### src/rtl/addsub_pipe.sv
// Pipelined, stall-able adder/subtractor: one CHUNK-bit carry-lookahead slice per stage,
// with the ripple carry, valid bit and tag registered alongside each operation.
module addsub_pipe #(
  parameter int WIDTH = 16,
  parameter int CHUNK = 4,
  parameter int TAGW  = 4
) (
  input  logic             clk,
  input  logic             rst,
  input  logic             en,
  input  logic             in_valid,
  input  logic             as,
  input  logic [WIDTH-1:0] in1,
  input  logic [WIDTH-1:0] in2,
  input  logic [TAGW-1:0]  tag_in,
  output logic             out_valid,
  output logic [WIDTH-1:0] out,
  output logic             cout,
  output logic             ovf,
  output logic             zero,
  output logic [TAGW-1:0]  tag_out
);

  localparam int STAGES = WIDTH / CHUNK;

  generate
    if (CHUNK < 1 || WIDTH < CHUNK || (WIDTH % CHUNK) != 0) begin : g_bad_width
      $error("addsub_pipe: WIDTH (%0d) must be a non-zero multiple of CHUNK (%0d)", WIDTH, CHUNK);
    end
    if (TAGW < 1) begin : g_bad_tagw
      $error("addsub_pipe: TAGW (%0d) must be at least 1", TAGW);
    end
  endgenerate

  // Handshake: there is no back-pressure. An operation is accepted on every rising edge
  // where en=1 and in_valid=1; its result appears with out_valid=1 after STAGES further
  // enabled edges. en=0 freezes the whole pipe, and inputs seen while en=0 are dropped.

  // Returns {carry into MSB, carry out, sum}. Each carry is expanded in lookahead
  // form from g/p terms and cin so no carry depends on a previous carry signal.
  function automatic logic [CHUNK+1:0] cla(input logic [CHUNK-1:0] a,
                                           input logic [CHUNK-1:0] b,
                                           input logic             cin);
    logic [CHUNK-1:0] g;
    logic [CHUNK-1:0] p;
    logic [CHUNK-1:0] s;
    logic [CHUNK:0]   c;
    logic             term;
    g = a & b;
    p = a ^ b;
    c = '0;
    c[0] = cin;
    for (int i = 0; i < CHUNK; i++) begin
      term = cin;
      for (int k = 0; k <= i; k++) term = term & p[k];
      c[i+1] = term;
      for (int j = 0; j <= i; j++) begin
        term = g[j];
        for (int k = j + 1; k <= i; k++) term = term & p[k];
        c[i+1] = c[i+1] | term;
      end
    end
    s = p ^ c[CHUNK-1:0];
    return {c[CHUNK-1], c[CHUNK], s};
  endfunction

  // Operands are only needed until their chunk has been consumed, so the last stage
  // carries none; r_q[0] is a constant empty result feeding stage 1.
  logic [WIDTH-1:0] a_q   [0:STAGES-1];
  logic [WIDTH-1:0] b_q   [0:STAGES-1];
  logic [WIDTH-1:0] r_q   [0:STAGES];
  logic             c_q   [0:STAGES];
  logic             v_q   [0:STAGES];
  logic [TAGW-1:0]  t_q   [0:STAGES];
  logic             ovf_q;
  logic             zero_q;

  logic [CHUNK+1:0] cla_res [1:STAGES];
  logic [WIDTH-1:0] r_nxt   [1:STAGES];

  always_comb begin
    for (int s = 1; s <= STAGES; s++) begin
      cla_res[s] = cla(a_q[s-1][(s-1)*CHUNK +: CHUNK],
                       b_q[s-1][(s-1)*CHUNK +: CHUNK],
                       c_q[s-1]);
      r_nxt[s] = r_q[s-1];
      r_nxt[s][(s-1)*CHUNK +: CHUNK] = cla_res[s][CHUNK-1:0];
    end
  end

  always_ff @(posedge clk or posedge rst) begin
    if (rst) begin
      for (int s = 0; s < STAGES; s++) begin
        a_q[s] <= '0;
        b_q[s] <= '0;
      end
      for (int s = 0; s <= STAGES; s++) begin
        r_q[s] <= '0;
        c_q[s] <= 1'b0;
        v_q[s] <= 1'b0;
        t_q[s] <= '0;
      end
      ovf_q  <= 1'b0;
      zero_q <= 1'b0;
    end else if (en) begin
      // Subtraction is a + ~b + 1: invert b here and inject the +1 as carry-in.
      a_q[0] <= in1;
      b_q[0] <= in2 ^ {WIDTH{as}};
      r_q[0] <= '0;
      c_q[0] <= as;
      v_q[0] <= in_valid;
      t_q[0] <= tag_in;
      for (int s = 1; s < STAGES; s++) begin
        a_q[s] <= a_q[s-1];
        b_q[s] <= b_q[s-1];
      end
      for (int s = 1; s <= STAGES; s++) begin
        r_q[s] <= r_nxt[s];
        c_q[s] <= cla_res[s][CHUNK];
        v_q[s] <= v_q[s-1];
        t_q[s] <= t_q[s-1];
      end
      ovf_q  <= cla_res[STAGES][CHUNK+1] ^ cla_res[STAGES][CHUNK];
      zero_q <= (r_nxt[STAGES] == '0);
    end
  end

  assign out_valid = v_q[STAGES];
  assign out       = r_q[STAGES];
  assign cout      = c_q[STAGES];
  assign ovf       = ovf_q;
  assign zero      = zero_q;
  assign tag_out   = t_q[STAGES];

endmodule

### config.mk
export PLATFORM = ihp-sg13g2
export DESIGN_NAME = addsub_pipe
export DESIGN_NICKNAME = d
export VERILOG_FILES = /design/src/rtl/addsub_pipe.sv
export SDC_FILE = /design/constraint.sdc
export NUM_CORES = 1
export LEC_CHECK = 0
export ABC_CLOCK_PERIOD_IN_PS = 3300
export BUFFER_PORTS_ARGS = -buffer_cell sg13g2_buf_4
export CORE_MARGIN = 17
export CORE_UTILIZATION = 50
export CTS_CLUSTER_SIZE = 8
export DETAILED_ROUTE_END_ITERATION = 16
export PLACE_DENSITY_LB_ADDON = 0.08
export SLEW_MARGIN = 20
export SYNTH_ARGS = -nofsm -noshare
export SYNTH_HDL_FRONTEND = slang
export SYNTH_SLANG_ARGS = --single-unit
### constraint.sdc
create_clock -name clk -period 3.3 [get_ports clk]
set_clock_uncertainty 0.1 [all_clocks]
set_input_delay 0.495 -clock clk [delete_from_list [all_inputs] [get_ports clk]]
set_output_delay 0.495 -clock clk [all_outputs]
set_load 0.01 [all_outputs]
==> flow_metrics.tcl <==
set metrics [dict create \
    final_cell_mix "dfrbpq_1 (152), mux2_1 (124), buf_4 (64)" \
    multi_input_area_um2 3990 \
    violations "max-fanout violations" \
    critPathCapture "b_q[39]" \
    cts_hold_buf 0 \
    place_hpwl_um 11600 \
    htree_num_levels 5 \
    busiest_layer "Metal2" \
    start_util_pct 50.8 \
    worstPathArrival_ns 1.65 \
    fin_cells 621 \
    final_common_cell "dfrbpq_1" \
    p_leak_uw 0.674 \
    path_delay_family "buffers and inverters" \
    drv_fanout 1 \
    vdd_drop_max_uv 2490 \
    wl_um 15600 \
    r2r_end "zero" \
    cp-end-kind "register" \
    status "finished with violations" \
    wl_metal3_um 7570 \
    report.power.total_uw 6020 \
    synth_cells 474 \
    cp.required_ns 3.44 \
    cts_buffer_depth 3 \
    post_drt_wl_per_cell_um 25.0 \
    io_pins 65 \
    r2r_setup_slack_ns 2.18 \
    cts_tree "built" \
    ys.warnings.count 1 \
    postRouteAntennaNets 0 \
    fin_util_pct 62.2 \
    cts-root-buf "buf_8" \
    metal3_usage_pct 11.1 \
    grt_setup_unrepaired "false" \
    drc_errors 0 \
    die_x_um 187 \
    dp.cells 564 \
    grt_pass1_vias 4117 \
    syn_avg_cell_area_um2 24.7 \
    max_stage_delay_ns 0.20 \
    whs_ns 0.186 \
    cp_max_fo 8 \
    syn_to_final_growth_pct 22.4 \
    fmax_ghz 0.666 \
    worst_pin_slew_ns 0.267 \
    period_minus_slack_ns 1.50 \
    rows 40 \
    syn_area_um2 11700 \
    taps 0 \
    port_buffers 64 \
    dr.first_iter.drc_count 104 \
    drive_above_1_share_pct 19.3 \
    cts_resized 0 \
    numCtsBuffers 49 \
    crit_start "en" \
    grt_use_metal2_pct 14.6 \
    fp.dieH_um 187 \
    grt-ovfl-total 0 \
    r2r_start "r_nxt[0]" \
    period_share_pct 45.5 \
    cap_viol_max_count 0 \
    n_antenna_cell 0 \
    grt_use_metal4_pct 0 \
    antenna_found_initial 0 \
    worstHoldPathType "register to register" \
    clk_pin_slew_worst_paths_ns 0.02 \
    route.metal4.wl_um 37 \
    synth_cell_types 27 \
    clkLatencyLatePin_ns 0.36 \
    grt_max_degree 17 \
    setup_tns_ns 0 \
    vias_per_cell 5.88 \
    dieArea_um2 35000 \
    p_per_area_nw_per_um2 419 \
    postCtsSetupRepairBufs 0 \
    maxSlewViolCount 0 \
    dr.pass1.iters 4 \
    gp_congestion 0.497 \
    r2r_cells 4 \
    grt_usage_pct 6.34 \
    grt_pass1_wl_um 25700 \
    fillers 1069 \
    worstPathCellList "buf_4 -> buf_2 -> buf_1 -> buf_1 -> buf_1 -> buf_1 -> mux2_1" \
    crit_cells 7 \
    path_buf_inv 6 \
    cp_common_cell "buf_1" \
    relSlewSlack_pct 89.4 \
    regArea_um2 7450 \
    vias 3651 \
    layout.nets 656 \
    wl_metal2_um 7950 \
    criticalPathCategory "primary input to register" \
    hold_viol_final 0 \
    setup_violations 0 \
    worst_setup_path_start_kind "primary input" \
    coreArea_um2 23100 \
    syn-num-nets 515 \
    seq_area_frac_synth_pct 63.5 \
    clock_sinks 152 \
    cpMaxStageDelayCell "buf_1" \
    ys_ff_latch 152 \
]
state kept, by name (all words and copies together), names as in the netlist:
signal / count
c_q: 4
b_q: 40
cout: 1
a_q: 40
out: 16
r_nxt: 24
out_valid: 1
zero: 1
v_q: 4
tag_out: 4
t_q: 16
ovf: 1
worst min-delay path by stage:
stage,from,to,slack (ns),depth (start not counted)
floorplan,b_q[28],b_q[12],0.17,2
detailed placement,r_nxt[34],r_nxt[34],0.18,2
global placement,r_nxt[34],r_nxt[34],0.18,2
global route,in1[0],a_q[48],0.20,2
finish,r_nxt[34],r_nxt[34],0.19,2
CTS,r_nxt[34],r_nxt[34],0.19,2
cells in the mapped netlist, drive strengths merged:
master / number / area share (%)
a21o: 6 / 0.67
xor2: 5 / 0.62
a22oi: 6 / 0.55
buf: 28 / 2.1
o21ai: 16 / 1.2
nand4: 1 / 0.093
nand2: 17 / 1.1
nor4: 2 / 0.19
nor3: 3 / 0.23
mux2: 125 / 19
and3: 1 / 0.11
xnor2: 42 / 5.2
or2: 5 / 0.39
nand3: 5 / 0.39
dfrbpq: 152 / 63
nor2: 25 / 1.5
and2: 3 / 0.23
nand2b: 1 / 0.077
or4: 2 / 0.25
inv: 6 / 0.39
a21oi: 23 / 1.8
layout make-up:
| type | instances | share of cell area (%) |
|---|---|---|
| clock buffers | 49 | 10.5 |
| clock inverters | 8 | 0.303 |
| inverters | 6 | 0.329 |
| multi-input cells | 288 | 27.8 |
| flip-flops and latches | 152 | 51.9 |
| repair buffers | 118 | 9.23 |
worst register-to-register path, delay by kind of cell, from the launching register on:
family,cells,stage delay (ns)
and+or+nand+nor,3,0.65
DFF,1,0.18
AOI/OAI and AO/OA,1,0.08
routing by layer:
layer / part of all wire (%) / vias to the layer above
Metal1: - / 2058
Metal2: 51 / 1576
Metal3: 49 / 17
Metal4: 0.24 / 0
Metal5: 0 / -
through the flow:
step | instance area, um2 | setup WS, ns
2_1_floorplan | 11700 | 1.18
3_3_place_gp | 12800 | 1.46
3_5_place_dp | 12800 | 1.43
4_1_cts | 14400 | 1.80
5_1_grt | 14400 | 1.75
6_report | 14400 | 1.80
cells by family after synthesis:
family	Yosys count	synth area share (%)
flip-flops	152	63.5
multiplexers	125	19.4
AND/OR/NAND/NOR	65	4.55
AO/OA/AOI/OAI	51	4.28
XOR/XNOR	47	5.82
buffers and inverters	34	2.52
power breakdown:
group | internal [uW] | switching, uW
logic | 467 | 253
registers | 3060 | 196
clock network | 1440 | 599
Power figures use the tool's default switching activity.
